==> config.mk <==
export PLATFORM = asap7
export DESIGN_NAME = button_event_scheduler
export DESIGN_NICKNAME = d
export VERILOG_FILES = /design/src/rtl/button_event_scheduler.sv
export SDC_FILE = /design/constraint.sdc
export NUM_CORES = 1
export LEC_CHECK = 0
export BUFFER_PORTS_ARGS = -buffer_cell BUFx4_ASAP7_75t_R
export CELL_PAD_IN_SITES_DETAIL_PLACEMENT = 0
export CELL_PAD_IN_SITES_GLOBAL_PLACEMENT = 1
export CORE_ASPECT_RATIO = 0.8
export CORE_UTILIZATION = 50
export CORNER = WC
export DETAILED_ROUTE_END_ITERATION = 10
export GPL_ROUTABILITY_DRIVEN = 0
export PLACE_DENSITY_LB_ADDON = 0.1
export SLEW_MARGIN = 20
export SYNTH_ARGS = -nofsm -noshare
export SYNTH_HDL_FRONTEND = slang
export SYNTH_HIERARCHICAL = 1
export SYNTH_MINIMUM_KEEP_SIZE = 0
export SYNTH_SLANG_ARGS = --single-unit
==> constraint.sdc <==
# times in ps, capacitances in fF
create_clock -name clk -period 690 [get_ports clk]
set_clock_uncertainty 10 [all_clocks]
set_input_delay 69 -clock clk [delete_from_list [all_inputs] [get_ports clk]]
set_output_delay 69 -clock clk [all_outputs]
set_load 5 [all_outputs]
==> src/rtl/button_event_scheduler.sv <==
// Debounces N_BTN raw buttons against a shared 1 ms tick and funnels their
// press/release edges through a round-robin arbiter onto one valid/ready port.

module btn_debounce_lane #(
  parameter int DEBOUNCE_MS = 5,
  parameter int CW          = 3
) (
  input  logic clk,
  input  logic rst_n,
  input  logic btn,
  input  logic tick,
  output logic state,
  output logic evt,
  output logic evt_type
);
  logic [1:0]    sync;
  logic [CW-1:0] cnt;
  logic          mism;

  assign mism     = sync[1] ^ state;
  assign evt      = tick & mism & (cnt == CW'(DEBOUNCE_MS - 1));
  assign evt_type = sync[1];

  always_ff @(posedge clk or negedge rst_n) begin
    if (!rst_n) begin
      sync  <= '0;
      cnt   <= '0;
      state <= 1'b0;
    end else begin
      sync <= {sync[0], btn};
      // Any agreeing cycle restarts the run, so short glitches never accumulate.
      if (!mism) begin
        cnt <= '0;
      end else if (tick) begin
        if (cnt == CW'(DEBOUNCE_MS - 1)) begin
          state <= sync[1];
          cnt   <= '0;
        end else begin
          cnt <= cnt + 1'b1;
        end
      end
    end
  end
endmodule

module button_event_scheduler #(
  parameter int c_clkfreq   = 100000000,
  parameter int N_BTN       = 4,
  parameter int DEBOUNCE_MS = 5,
  localparam int IDW        = (N_BTN > 1) ? $clog2(N_BTN) : 1
) (
  input  logic             clk,
  input  logic             rst_n,
  input  logic [N_BTN-1:0] btn_i,
  output logic [N_BTN-1:0] btn_state_o,
  output logic             evt_valid_o,
  input  logic             evt_ready_i,
  output logic [IDW-1:0]   evt_id_o,
  output logic             evt_type_o,
  output logic [N_BTN-1:0] ovr_o,
  input  logic             ovr_clr_i
);
  localparam int TICK_CYC = c_clkfreq / 1000;
  localparam int PW       = (TICK_CYC > 1) ? $clog2(TICK_CYC) : 1;
  localparam int CW       = $clog2(DEBOUNCE_MS + 1);

  typedef struct packed {
    logic vld;
    logic typ;
  } slot_t;

  logic [PW-1:0]    pre_cnt;
  logic             tick;
  logic [N_BTN-1:0] lane_evt;
  logic [N_BTN-1:0] lane_typ;
  slot_t [N_BTN-1:0] slot;
  logic [IDW-1:0]   ptr;
  logic             load, gnt_any, grant;
  logic [IDW-1:0]   gnt_id;
  logic [N_BTN-1:0] slot_clr, ovr_set;

  assign tick = (pre_cnt == PW'(TICK_CYC - 1));

  always_ff @(posedge clk or negedge rst_n) begin
    if (!rst_n)    pre_cnt <= '0;
    else if (tick) pre_cnt <= '0;
    else           pre_cnt <= pre_cnt + 1'b1;
  end

  for (genvar g = 0; g < N_BTN; g++) begin : g_lane
    btn_debounce_lane #(
      .DEBOUNCE_MS(DEBOUNCE_MS),
      .CW         (CW)
    ) u_lane (
      .clk     (clk),
      .rst_n   (rst_n),
      .btn     (btn_i[g]),
      .tick    (tick),
      .state   (btn_state_o[g]),
      .evt     (lane_evt[g]),
      .evt_type(lane_typ[g])
    );
  end

  // Round-robin search starting one past the last granted channel.
  always_comb begin
    logic [IDW:0] sum;
    logic [IDW-1:0] idx;
    gnt_any = 1'b0;
    gnt_id  = '0;
    sum     = '0;
    idx     = '0;
    for (int k = 1; k <= N_BTN; k++) begin
      sum = {1'b0, ptr} + (IDW+1)'(k);
      if (sum >= (IDW+1)'(N_BTN)) sum = sum - (IDW+1)'(N_BTN);
      idx = sum[IDW-1:0];
      if (!gnt_any && slot[idx].vld) begin
        gnt_any = 1'b1;
        gnt_id  = idx;
      end
    end
  end

  assign load  = !evt_valid_o || evt_ready_i;
  assign grant = load && gnt_any;

  always_comb begin
    for (int c = 0; c < N_BTN; c++) slot_clr[c] = grant && (gnt_id == IDW'(c));
  end

  // A slot being granted this cycle can take a fresh event without overrun.
  always_comb begin
    for (int c = 0; c < N_BTN; c++) ovr_set[c] = lane_evt[c] && slot[c].vld && !slot_clr[c];
  end

  always_ff @(posedge clk or negedge rst_n) begin
    if (!rst_n) begin
      slot <= '0;
    end else begin
      for (int c = 0; c < N_BTN; c++) begin
        if (lane_evt[c]) begin
          slot[c].vld <= 1'b1;
          slot[c].typ <= lane_typ[c];
        end else if (slot_clr[c]) begin
          slot[c].vld <= 1'b0;
        end
      end
    end
  end

  always_ff @(posedge clk or negedge rst_n) begin
    if (!rst_n) ovr_o <= '0;
    else        ovr_o <= (ovr_clr_i ? '0 : ovr_o) | ovr_set;
  end

  always_ff @(posedge clk or negedge rst_n) begin
    if (!rst_n) begin
      evt_valid_o <= 1'b0;
      evt_id_o    <= '0;
      evt_type_o  <= 1'b0;
      ptr         <= IDW'(N_BTN - 1);
    end else if (load) begin
      if (gnt_any) begin
        evt_valid_o <= 1'b1;
        evt_id_o    <= gnt_id;
        evt_type_o  <= slot[gnt_id].typ;
        ptr         <= gnt_id;
      end else begin
        evt_valid_o <= 1'b0;
      end
    end
  end
endmodule

==> impl_metrics.sql, run 1 <==
INSERT INTO impl_metrics (metric_group, metric, value, unit) VALUES
('run_status', 'status', 'finished, final reports clean', ''),
('worst_setup_path', 'worst_reg2reg_startpoint', 'pre_cnt[9]$_DFF_PN0_', ''),
('routing', 'detailed_routing_iteration_count_for_the_pre_antenna_repair_pass', '3', ''),
('routing', 'route.detailed.vias_per_inst', '6.194', ''),
('timing', 'clock.fmax', '1688', 'MHz'),
('timing', 'worst_pin_slew', '216.2', 'ps'),
('timing', 'setup_viol', '0', ''),
('layout', 'final_layout_size_suffix_gt1_share', '28.11', '%'),
('clock_network', 'clk_transition_reported_paths', '45', 'ps'),
('layout', 'num_antenna_cells', '0', ''),
('timing', 'hold_slack', '1.364', 'ps'),
('worst_setup_path', 'worst_path_largest_cell_delay', '112', 'ps'),
('worst_setup_path', 'critical_path.slowest_cell', 'DFFASRHQNx1', ''),
('worst_setup_path', 'worstPathBufferInverterCount', '3', ''),
('worst_setup_path', 'r2r.worst_path.cells', '9', ''),
('worst_setup_path', 'regToRegEndpoint', 'g_lane[3].u_lane/cnt[2]$_DFFE_PN0P_', ''),
('die', 'std_cell_rows', '29', ''),
('logic_synthesis', 'synthDistinctLibCells', '26', ''),
('power', 'seqPwrFrac', '38.7', '%'),
('timing', 'timing.final.hold_violations', '0', ''),
('worst_setup_path', 'critical_path.endpoint_type', 'flop', ''),
('clock_network', 'post-cts-setup-buffers', '0', ''),
('logic_synthesis', 'async_reset_ff_share', '100.0', '%'),
('clock_network', 'cts_htree_levels', '3', ''),
('placement', 'hpwlAfterDp', '447.2', 'µm'),
('logic_synthesis', 'combinational_family_with_the_most_area_after_synthesis', 'simple AND/OR/NAND/NOR gates', ''),
('die', 'design.portCount', '20', ''),
('logic_synthesis', 'synth_area_per_cell', '0.1518', 'µm²'),
('clock_network', 'worst_skew_pair.late_latency', '90', 'ps'),
('layout', 'area_growth_syn_to_layout', '19.60', '%'),
('logic_synthesis', 'ys_ff_latch', '59', ''),
('logic_synthesis', 'synthAdderAreaFrac', '0', '%'),
('power', 'share_clk_of_total_power', '29.2', '%'),
('routing', 'm3_wirelength', '275', 'µm'),
('timing', 'rsz0062_at_grt', 'false', ''),
('clock_network', 'cts_buffers', '9', ''),
('worst_setup_path', 'critPathMaxFanout', '24', ''),
('die', 'initial_core_util', '52.41', '%'),
('timing', 'timing.max_slew.rel_slack', '32.43', '%'),
('timing', 'timing.final.crit_share', '85.88', '%'),
('routing', 'antenna_nets_post_route', '0', ''),
('worst_setup_path', 'path_cells', 'OR2x2, OR5x1, OR5x1, INVx1, BUFx3, INVx2, OR4x1, OA211x2, NOR2x2', ''),
('logic_synthesis', 'postSynth.topFlopCell', 'DFFASRHQNx1', ''),
('worst_setup_path', 'setup.worst_path.start_class', 'flop', ''),
('die', 'die_w', '12.18', 'µm'),
('die', 'coreArea', '79.07', 'µm²'),
('routing', 'post_detailed_routing_wire_length', '616', 'µm'),
('clock_network', 'cts_tree', 'built', ''),
('logic_synthesis', 'synthCells', '273', ''),
('logic_synthesis', 'synth_area_leader_cell', 'DFFASRHQNx1', ''),
('power', 'combPwrFrac', '32.1', '%'),
('clock_network', 'clock_tree.root_cell', 'BUFx2', ''),
('logic_synthesis', 'yosys_warnings', '36', ''),
('placement', 'post-place-ws', '107.8', 'ps'),
('grt', 'grt_overflow_total', '0', ''),
('worst_setup_path', 'r2r_setup_slack', '97', 'ps'),
('power', 'power_density', '3528', 'nW/µm²'),
('routing', 'wl_per_cell', '1.439', 'µm'),
('routing', 'remaining_drc_errors', '0', ''),
('layout', 'most_used_cells_in_the_layout_excluding_fill_and_tap_cells', 'DFFASRHQNx1 (59), TIEHIx1 (59), INVx1 (46), BUFx2 (21), BUFx4 (19)', ''),
('timing', 'final_critical_path_setup_slack', '97.44', 'ps'),
('timing', 'fin_tns_setup', '0', 'ps'),
('run', 'max-cap-violations', '0', ''),
('timing', 'drv_slew', '0', ''),
('logic_synthesis', 'synth_simple_gate_area_share', '18.68', '%'),
('grt', 'vias_in_the_first_global_route', '2406', ''),
('power', 'net-switching-power', '65.65', 'µW'),
('timing', 'layout_min_cycle_time', '592.6', 'ps'),
('worst_setup_path', 'crit_path_most_repeated_cell', 'OR5x1', ''),
('placement', 'port_buffers', '19', ''),
('die', 'die_height', '10.14', 'µm');
==> final cells by class <==
class	instances	area, µm²	area share, %
Timing Repair Buffer	31	2.829	5.708
Clock inverter	1	0.07290	0.1471
Tap cell	58	1.691	3.413
Inverter	52	2.362	4.766
Tie cell	59	2.581	5.207
Multi-Input combinational cell	155	16.34	32.98
Sequential cell	59	22.37	45.13
Clock buffer	13	1.312	2.648
==> per-stage QoR <==
step                      std cells  power [mW]  area (µm²)  util, %
final                           428      0.1749       49.56    62.68
after global routing            428      0.1828       49.56    62.68
after CTS                       427      0.1765       49.48    62.59
after detailed placement        404      0.1253       47.44    60.00
after global placement          404      0.1250       47.44    60.00
after floorplan                 327      0.1137       43.80        -
==> power groups by stage <==
stage	logic (mW)	registers [mW]	clock network [mW]
3_3_place_gp	0.0557	0.0692	0
5_1_grt	0.0596	0.0683	0.0548
6_report	0.0562	0.0676	0.0511
4_1_cts	0.0567	0.0677	0.0521
2_1_floorplan	0.0467	0.0670	0
3_5_place_dp	0.0560	0.0694	0
==> timing repair <==
item                      4_1_cts  5_1_grt
resized for setup               0        0
hold buffers                    9        1
hold endpoints to repair        5        1
==> synthesized netlist by cell type (3+ instances only) <==
cell / instances
DFFASRHQNx1: 59
INVx1: 46
AO21x1: 17
NOR2x1: 16
AOI21x1: 14
AND3x1: 12
OR3x1: 12
XOR2x2: 10
OA211x2: 9
AND2x2: 8
OR2x2: 8
NAND2x1: 7
OA21x2: 7
INVx2: 6
OAI21x1: 6
OR4x1: 6
AND4x2: 5
AO22x1: 5
TIEHIx1: 5
AO221x1: 3
NOR2x2: 3
OR5x1: 3
==> worst max-delay path by stage <==
stage	startpoint	endpoint	slack, ps	cells past startpoint
after floorplan	pre_cnt[9]$_DFF_PN0_	ovr_o[1]$_DFF_PN0_	41	7
after global placement	pre_cnt[9]$_DFF_PN0_	g_lane[1].u_lane/cnt[2]$_DFFE_PN0P_	112	9
after detailed placement	pre_cnt[9]$_DFF_PN0_	g_lane[3].u_lane/cnt[2]$_DFFE_PN0P_	108	9
after CTS	pre_cnt[9]$_DFF_PN0_	g_lane[3].u_lane/cnt[2]$_DFFE_PN0P_	99	9
after global routing	pre_cnt[9]$_DFF_PN0_	g_lane[3].u_lane/cnt[2]$_DFFE_PN0P_	84	9
final	pre_cnt[9]$_DFF_PN0_	g_lane[3].u_lane/cnt[2]$_DFFE_PN0P_	97	9
==> logic make-up after synthesis <==
kind of cell              count (synthesis)
buffers and inverters                    54
other                                     5
AOI/OAI and AO/OA                        61
and+or+nand+nor                          82
xor gates and xnor gates                 12
DFF                                      59
==> registers in the layout, indices dropped and copies added (netlist names) <==
| register | count |
|---|---|
| evt_type_o | 1 |
| g_lane.u_lane/cnt | 12 |
| evt_id_o | 2 |
| pre_cnt | 17 |
| g_lane.u_lane/state | 4 |
| g_lane.u_lane/sync | 8 |
| ovr_o | 4 |
| evt_valid_o | 1 |
| slot | 8 |
| ptr | 2 |
==> per-layer routing <==
layer,GRT usage [%],part of all wire (%)
M7,0,0
M2,16.67,45
M3,11.76,45
M4,3.329,8.6
M6,0,0
M5,1.244,1.6
(Power assumes the default switching activity.)
==> run 2: changes to the inputs <==
CTS_BUF_LIST = BUFx16f_ASAP7_75t_R   (was unset)
==> run 2 against run 1 <==
Effect of this change: core utilization up 1.3 points; largest power group is now clock; largest cell class unchanged; critical path depth is the same; clock-buffer cell count is 4 lower; cell area up 2.1%; fmax is 0.76% higher; non-clock buffer count fell by 10; flip-flop and latch count did not move; via count shrank 1.5%; combinational power decreased by 1%; routed wire length grew 0.81%.
==> impl_metrics.sql, run 2 (synthesis gave the netlist of run 1 again) <==
INSERT INTO impl_metrics (metric_group, metric, value, unit) VALUES
('run_status', 'status', 'finished, final reports clean', ''),
('timing', 'timing.max_slew.rel_slack', '32.68', '%'),
('clock_network', 'clk_transition_reported_paths', '14', 'ps'),
('worst_setup_path', 'setup.worst_path.start_class', 'flop', ''),
('timing', 'worst_pin_slew', '215.4', 'ps'),
('grt', 'pin_count_of_the_biggest_net_entering_global_routing', '60', ''),
('power', 'swShare', '32.24', '%'),
('timing', 'timing.final.hold_violations', '0', ''),
('run', 'max-cap-violations', '0', ''),
('timing', 'drv_slew', '0', ''),
('grt', 'track_usage', '6.664', '%'),
('worst_setup_path', 'worstPathBufferInverterCount', '3', ''),
('clock_network', 'cts_tree', 'built', ''),
('placement', 'port_buffers', '19', ''),
('power', 'internal_power', '155.0', 'µW'),
('power', 'net-switching-power', '74.03', 'µW'),
('power', 'cellLeakagePower', '555.5', 'nW'),
('timing', 'timing.final.crit_share', '85.23', '%'),
('worst_setup_path', 'critical_path.slowest_cell', 'DFFASRHQNx1', ''),
('clock_network', 'clock_tree.root_cell', 'BUFx16f', ''),
('routing', 'remaining_drc_errors', '0', ''),
('worst_setup_path', 'critPathMaxFanout', '24', ''),
('timing', 'hold_slack', '7.895', 'ps'),
('worst_setup_path', 'critical_path.endpoint_type', 'flop', ''),
('timing', 'fin_tns_setup', '0', 'ps'),
('layout', 'num_antenna_cells', '0', ''),
('routing', 'dr.first_iter.drc_count', '47', ''),
('worst_setup_path', 'worst_path_largest_cell_delay', '102', 'ps'),
('placement', 'placed_cells_incl_taps', '404', ''),
('power', 'power_density', '4536', 'nW/µm²'),
('die', 'die_w', '12.18', 'µm'),
('clock_network', 'worst_skew_pair.late_latency', '65', 'ps'),
('routing', 'route.detailed.vias_per_inst', '6.244', ''),
('timing', 'setup_viol', '0', ''),
('layout', 'most_used_cells_in_the_layout_excluding_fill_and_tap_cells', 'DFFASRHQNx1 (59), TIEHIx1 (59), INVx1 (47), BUFx4 (19), AO21x1 (17)', ''),
('worst_setup_path', 'crit_path_most_repeated_cell', 'OR5x1', ''),
('worst_setup_path', 'worstSetupPathType', 'reg2reg', ''),
('routing', 'via_count', '2610', ''),
('die', 'initial_core_util', '52.41', '%'),
('grt', 'grt_overflow_total', '0', ''),
('timing', 'layout_min_cycle_time', '588.1', 'ps'),
('clock_network', 'hold_buffers', '0', ''),
('layout', 'final_layout_size_suffix_gt1_share', '25.83', '%'),
('grt', 'vias_in_the_first_global_route', '2378', ''),
('die', 'coreArea', '79.07', 'µm²'),
('clock_network', 'cts_resized', '0', ''),
('clock_network', 'cts_buffer_depth', '2', ''),
('worst_setup_path', 'arrival_time_worst_endpoint', '607', 'ps'),
('layout', 'register_name_with_the_most_flops', 'pre_cnt', ''),
('layout', 'largestRegisters', 'pre_cnt: 17 flops, g_lane.u_lane/cnt: 12 flops', ''),
('die', 'die_height', '10.14', 'µm'),
('power', 'combPwrFrac', '24.2', '%'),
('routing', 'm3_wirelength', '272', 'µm'),
('routing', 'wl_per_cell', '1.486', 'µm'),
('layout', 'number_of_non_filler_instances_in_the_completed_layout', '418', ''),
('worst_hold_path', 'hp-class', 'in2reg', ''),
('routing', 'routed-wl-m4', '50', 'µm'),
('power', 'seqPwrFrac', '29.8', '%'),
('worst_setup_path', 'path_cells', 'OR2x2, OR5x1, OR5x1, INVx1, BUFx3, INVx2, OR4x1, OA211x2, NOR2x2', ''),
('worst_setup_path', 'worst_ep_required_time', '709', 'ps'),
('routing', 'detailed_routing_iteration_count_for_the_pre_antenna_repair_pass', '4', ''),
('routing', 'detail_route.wirelength.m2', '283', 'µm'),
('worst_setup_path', 'critical-path-top-delay-family', 'simple AND/OR/NAND/NOR gates', ''),
('timing', 'clock.fmax', '1701', 'MHz'),
('die', 'std_cell_rows', '29', ''),
('clock_network', 'clock_sink_count', '59', ''),
('die', 'design.die.area', '123.5', 'µm²'),
('routing', 'post_detailed_routing_wire_length', '621', 'µm'),
('placement', 'hpwlAfterDp', '447.2', 'µm'),
('power', 'ir_worst_vdd', '0.002796', 'V'),
('routing', 'antenna_nets_post_route', '0', ''),
('layout', 'largest_register_ffs', '17', ''),
('clock_network', 'post-cts-setup-buffers', '0', ''),
('layout', 'finalNetCount', '365', ''),
('layout', 'area_growth_syn_to_layout', '22.17', '%'),
('grt', 'first_pass_grt_wire_length', '1.060', 'mm'),
('power', 'share_clk_of_total_power', '46.0', '%'),
('die', 'design.portCount', '20', ''),
('timing', 'rsz0062_at_grt', 'false', ''),
('clock_network', 'cts_buffers', '9', ''),
('clock_network', 'cts_htree_levels', '3', '');
==> run 2: path summary, 6_finish.rpt <==
kind	from	endpoint	slack [ps]	cells after the start
setup reg to reg	pre_cnt[9]$_DFF_PN0_	g_lane[3].u_lane/cnt[2]$_DFFE_PN0P_	102	9
hold / removal	btn_i[2]	g_lane[2].u_lane/sync[0]$_DFF_PN0_	8	1
setup / recovery	pre_cnt[9]$_DFF_PN0_	g_lane[3].u_lane/cnt[2]$_DFFE_PN0P_	102	9
max in group asynchronous	rst_n	ptr[0]$_DFFE_PN1P_	520	1
min in group asynchronous	rst_n	g_lane[2].u_lane/sync[0]$_DFF_PN0_	40	1
hold reg to reg	g_lane[3].u_lane/sync[0]$_DFF_PN0_	g_lane[3].u_lane/sync[1]$_DFF_PN0_	55	1
==> run 2: power groups by stage <==
stage / combinational [mW] / clock, mW / sequential, mW
3_5_place_dp: 0.0560 / 0 / 0.0694
2_1_floorplan: 0.0467 / 0 / 0.0670
5_1_grt: 0.0588 / 0.109 / 0.0692
6_report: 0.0555 / 0.106 / 0.0685
4_1_cts: 0.0560 / 0.107 / 0.0685
3_3_place_gp: 0.0557 / 0 / 0.0692
==> run 2: final cells by class <==
type                    instances  area (µm²)
fillers                       418       28.45
clock buffers                   9       2.887
repair buffers                 21       2.100
well taps                      58       1.691
flip-flops and latches         59       22.37
clock inverters                 5      0.2916
multi-input cells             155       16.34
tie cells                      59       2.581
inverters                      52       2.362
==> run 2: per-stage QoR <==
stage               worst slack, ps  utilization (%)  power [mW]  cell area [µm²]
finish                        101.9            64.02      0.2296            50.62
global route                  87.55            64.02      0.2374            50.62
CTS                           104.6            64.02      0.2315            50.62
detailed placement            107.8            60.00      0.1253            47.44
global placement              111.5            60.00      0.1250            47.44
floorplan                     41.06                -      0.1137            43.80
==> run 2: metal layers <==
layer  part of all wire (%)  global-route usage, %  up-vias
M2                       46                  16.89     1478
M1                        -                      -     1008
M3                       44                  11.45      108
M4                      8.1                  2.521       16
M7                        0                      0        -
M5                      2.3                  2.177        0
M6                        0                      0        0
==> run 3: changes to the inputs <==
CORE_UTILIZATION = 49   (was 50)
==> run 3 against run 2 <==
Effect of this change: power up 1.5%; combinational power about the same; cell count is 0.96% higher; non-clock buffer count is the same; setup slack lost 0.48 ps; sequential power about the same; critical path depth stayed put; worst hold slack better by 0.36 ps; sequential share of layout area shrank 0.19 points; largest cell class unchanged; largest power group unchanged.
==> impl_metrics.sql, run 3 (synthesis gave the netlist of run 1 again) <==
INSERT INTO impl_metrics (metric_group, metric, value, unit) VALUES
('run_status', 'status', 'finished, final reports clean', ''),
('routing', 'wl_per_cell', '1.491', 'µm'),
('clock_network', 'cts_htree_levels', '3', ''),
('timing', 'setup_viol', '0', ''),
('clock_network', 'clock_sink_count', '59', ''),
('layout', 'final_layout_size_suffix_gt1_share', '26.24', '%'),
('run', 'max-cap-violations', '0', ''),
('die', 'die_w', '12.28', 'µm'),
('layout', 'finalNetCount', '365', ''),
('routing', 'post_detailed_routing_wire_length', '629', 'µm'),
('clock_network', 'clock_tree.root_cell', 'BUFx16f', ''),
('layout', 'area_growth_syn_to_layout', '22.70', '%'),
('die', 'design.portCount', '20', ''),
('grt', 'first_pass_grt_wire_length', '1.067', 'mm'),
('timing', 'clock.fmax', '1699', 'MHz'),
('die', 'coreArea', '82.67', 'µm²'),
('layout', 'num_antenna_cells', '0', ''),
('grt', 'track_usage', '6.736', '%'),
('timing', 'final_critical_path_setup_slack', '101.5', 'ps'),
('die', 'die_height', '10.23', 'µm'),
('die', 'initial_core_util', '50.12', '%'),
('routing', 'antenna_nets_post_route', '0', ''),
('timing', 'drv_slew', '0', ''),
('worst_setup_path', 'setup.worst_path.start_class', 'flop', ''),
('layout', 'most_used_cells_in_the_layout_excluding_fill_and_tap_cells', 'DFFASRHQNx1 (59), TIEHIx1 (59), INVx1 (47), BUFx4 (19), AO21x1 (17)', ''),
('routing', 'dr.first_iter.drc_count', '60', ''),
('placement', 'placed_cells_incl_taps', '406', ''),
('worst_setup_path', 'r2r.worst_path.cells', '9', ''),
('clock_network', 'post-cts-setup-buffers', '0', ''),
('layout', 'total_of_fill_cells_in_the_finished_design', '446', ''),
('worst_hold_path', 'min_delay_endpoint', 'g_lane[1].u_lane/sync[0]$_DFF_PN0_', ''),
('timing', 'fin_tns_setup', '0', 'ps'),
('placement', 'post-place-ws', '108.8', 'ps'),
('routing', 'route.detailed.vias_per_inst', '6.227', ''),
('worst_setup_path', 'arrival_time_worst_endpoint', '608', 'ps'),
('grt', 'grt_overflow_total', '0', ''),
('die', 'design.die.area', '125.6', 'µm²'),
('worst_setup_path', 'critical_path.endpoint_type', 'flop', ''),
('worst_hold_path', 'holdPathStages', '1', ''),
('clock_network', 'worst_skew_pair.late_latency', '64', 'ps'),
('power', 'cellLeakagePower', '558.0', 'nW'),
('power', 'total_power', '233.1', 'µW'),
('power', 'ir_worst_vdd', '0.002901', 'V'),
('clock_network', 'cts_buffers', '9', ''),
('worst_setup_path', 'worstSetupPathType', 'reg2reg', ''),
('worst_setup_path', 'worst_reg2reg_startpoint', 'pre_cnt[9]$_DFF_PN0_', ''),
('layout', 'largestRegisters', 'pre_cnt: 17 flops, g_lane.u_lane/cnt: 12 flops', ''),
('worst_setup_path', 'worst_ep_required_time', '709', 'ps'),
('clock_network', 'cts_tree', 'built', ''),
('worst_setup_path', 'critPathMaxFanout', '24', ''),
('grt', 'pin_count_of_the_biggest_net_entering_global_routing', '60', ''),
('worst_hold_path', 'hp-class', 'in2reg', ''),
('routing', 'via_count', '2628', ''),
('placement', 'hpwlAfterDp', '445.5', 'µm'),
('layout', 'largest_register_ffs', '17', ''),
('worst_setup_path', 'crit_start', 'pre_cnt[9]$_DFF_PN0_', ''),
('timing', 'rsz0062_at_grt', 'false', ''),
('layout', 'number_of_non_filler_instances_in_the_completed_layout', '422', ''),
('clock_network', 'cts_resized', '0', ''),
('worst_hold_path', 'timing.hold.worst.start', 'btn_i[1]', ''),
('routing', 'detailed_routing_iteration_count_for_the_pre_antenna_repair_pass', '4', ''),
('clock_network', 'cts_buffer_depth', '2', ''),
('die', 'std_cell_rows', '30', ''),
('grt', 'vias_in_the_first_global_route', '2382', ''),
('clock_network', 'hold_buffers', '0', ''),
('clock_network', 'clk_transition_reported_paths', '15', 'ps'),
('timing', 'worst_pin_slew', '208.5', 'ps'),
('worst_setup_path', 'regToRegEndpoint', 'g_lane[1].u_lane/cnt[2]$_DFFE_PN0P_', ''),
('placement', 'port_buffers', '19', ''),
('worst_setup_path', 'r2r_setup_slack', '101', 'ps'),
('layout', 'register_name_with_the_most_flops', 'pre_cnt', ''),
('power', 'power_density', '4585', 'nW/µm²'),
('timing', 'timing.final.hold_violations', '0', ''),
('timing', 'timing.max_slew.rel_slack', '34.86', '%'),
('timing', 'timing.final.crit_share', '85.30', '%'),
('timing', 'layout_min_cycle_time', '588.5', 'ps'),
('routing', 'remaining_drc_errors', '0', '');
==> run 3: layout make-up <==
class	count	area [µm²]	share of cell area [%]
Sequential cell	59	22.37	43.99
Multi-Input combinational cell	155	16.34	32.15
Clock buffer	9	2.887	5.678
Tie cell	59	2.581	5.076
Inverter	52	2.362	4.646
Timing Repair Buffer	21	2.100	4.130
Tap cell	60	1.750	3.441
Clock inverter	7	0.4520	0.8890
==> run 3: worst max-delay path by stage <==
stage / cells after the start / endpoint
after floorplan: 7 / ovr_o[1]$_DFF_PN0_
after global placement: 9 / g_lane[1].u_lane/cnt[2]$_DFFE_PN0P_
after detailed placement: 9 / g_lane[1].u_lane/cnt[2]$_DFFE_PN0P_
after CTS: 9 / g_lane[1].u_lane/cnt[2]$_DFFE_PN0P_
after global routing: 8 / g_lane[1].u_lane/cnt[2]$_DFFE_PN0P_
final: 9 / g_lane[1].u_lane/cnt[2]$_DFFE_PN0P_
==> run 3: power breakdown <==
group,switching (mW),internal (mW)
registers,0.00751,0.0609
clock network,0.0370,0.0722
logic,0.0318,0.0231
==> run 3: stage by stage <==
step / instance area (µm²) / util, % / hold WS, ps
final: 50.84 / 61.50 / 8.254
after global routing: 50.84 / 61.50 / 3.468
after CTS: 50.84 / 61.50 / 7.430
after detailed placement: 47.50 / 57.46 / 58.25
after global placement: 47.50 / 57.46 / 57.11
after floorplan: 43.80 / - / 16.16
==> run 3: critical path, cell delays in order, from the launching register on <==
cell         delay (ps)
DFFASRHQNx1         102
OR2x2                47
OR5x1                70
OR5x1                78
INVx1                17
BUFx3                65
INVx2                24
OR4x1                58
OA211x2              60
NOR2x2               15
==> run 3: layer usage <==
metal	share of wire, %	up-vias	global-route usage (%)	wire [µm]
M1	-	1010	-	-
M2	44	1470	16.58	275
M3	45	127	11.87	284
M4	8.4	21	2.842	53
M5	2.2	0	1.959	14
M6	0	0	0	0
M7	0	-	0	0
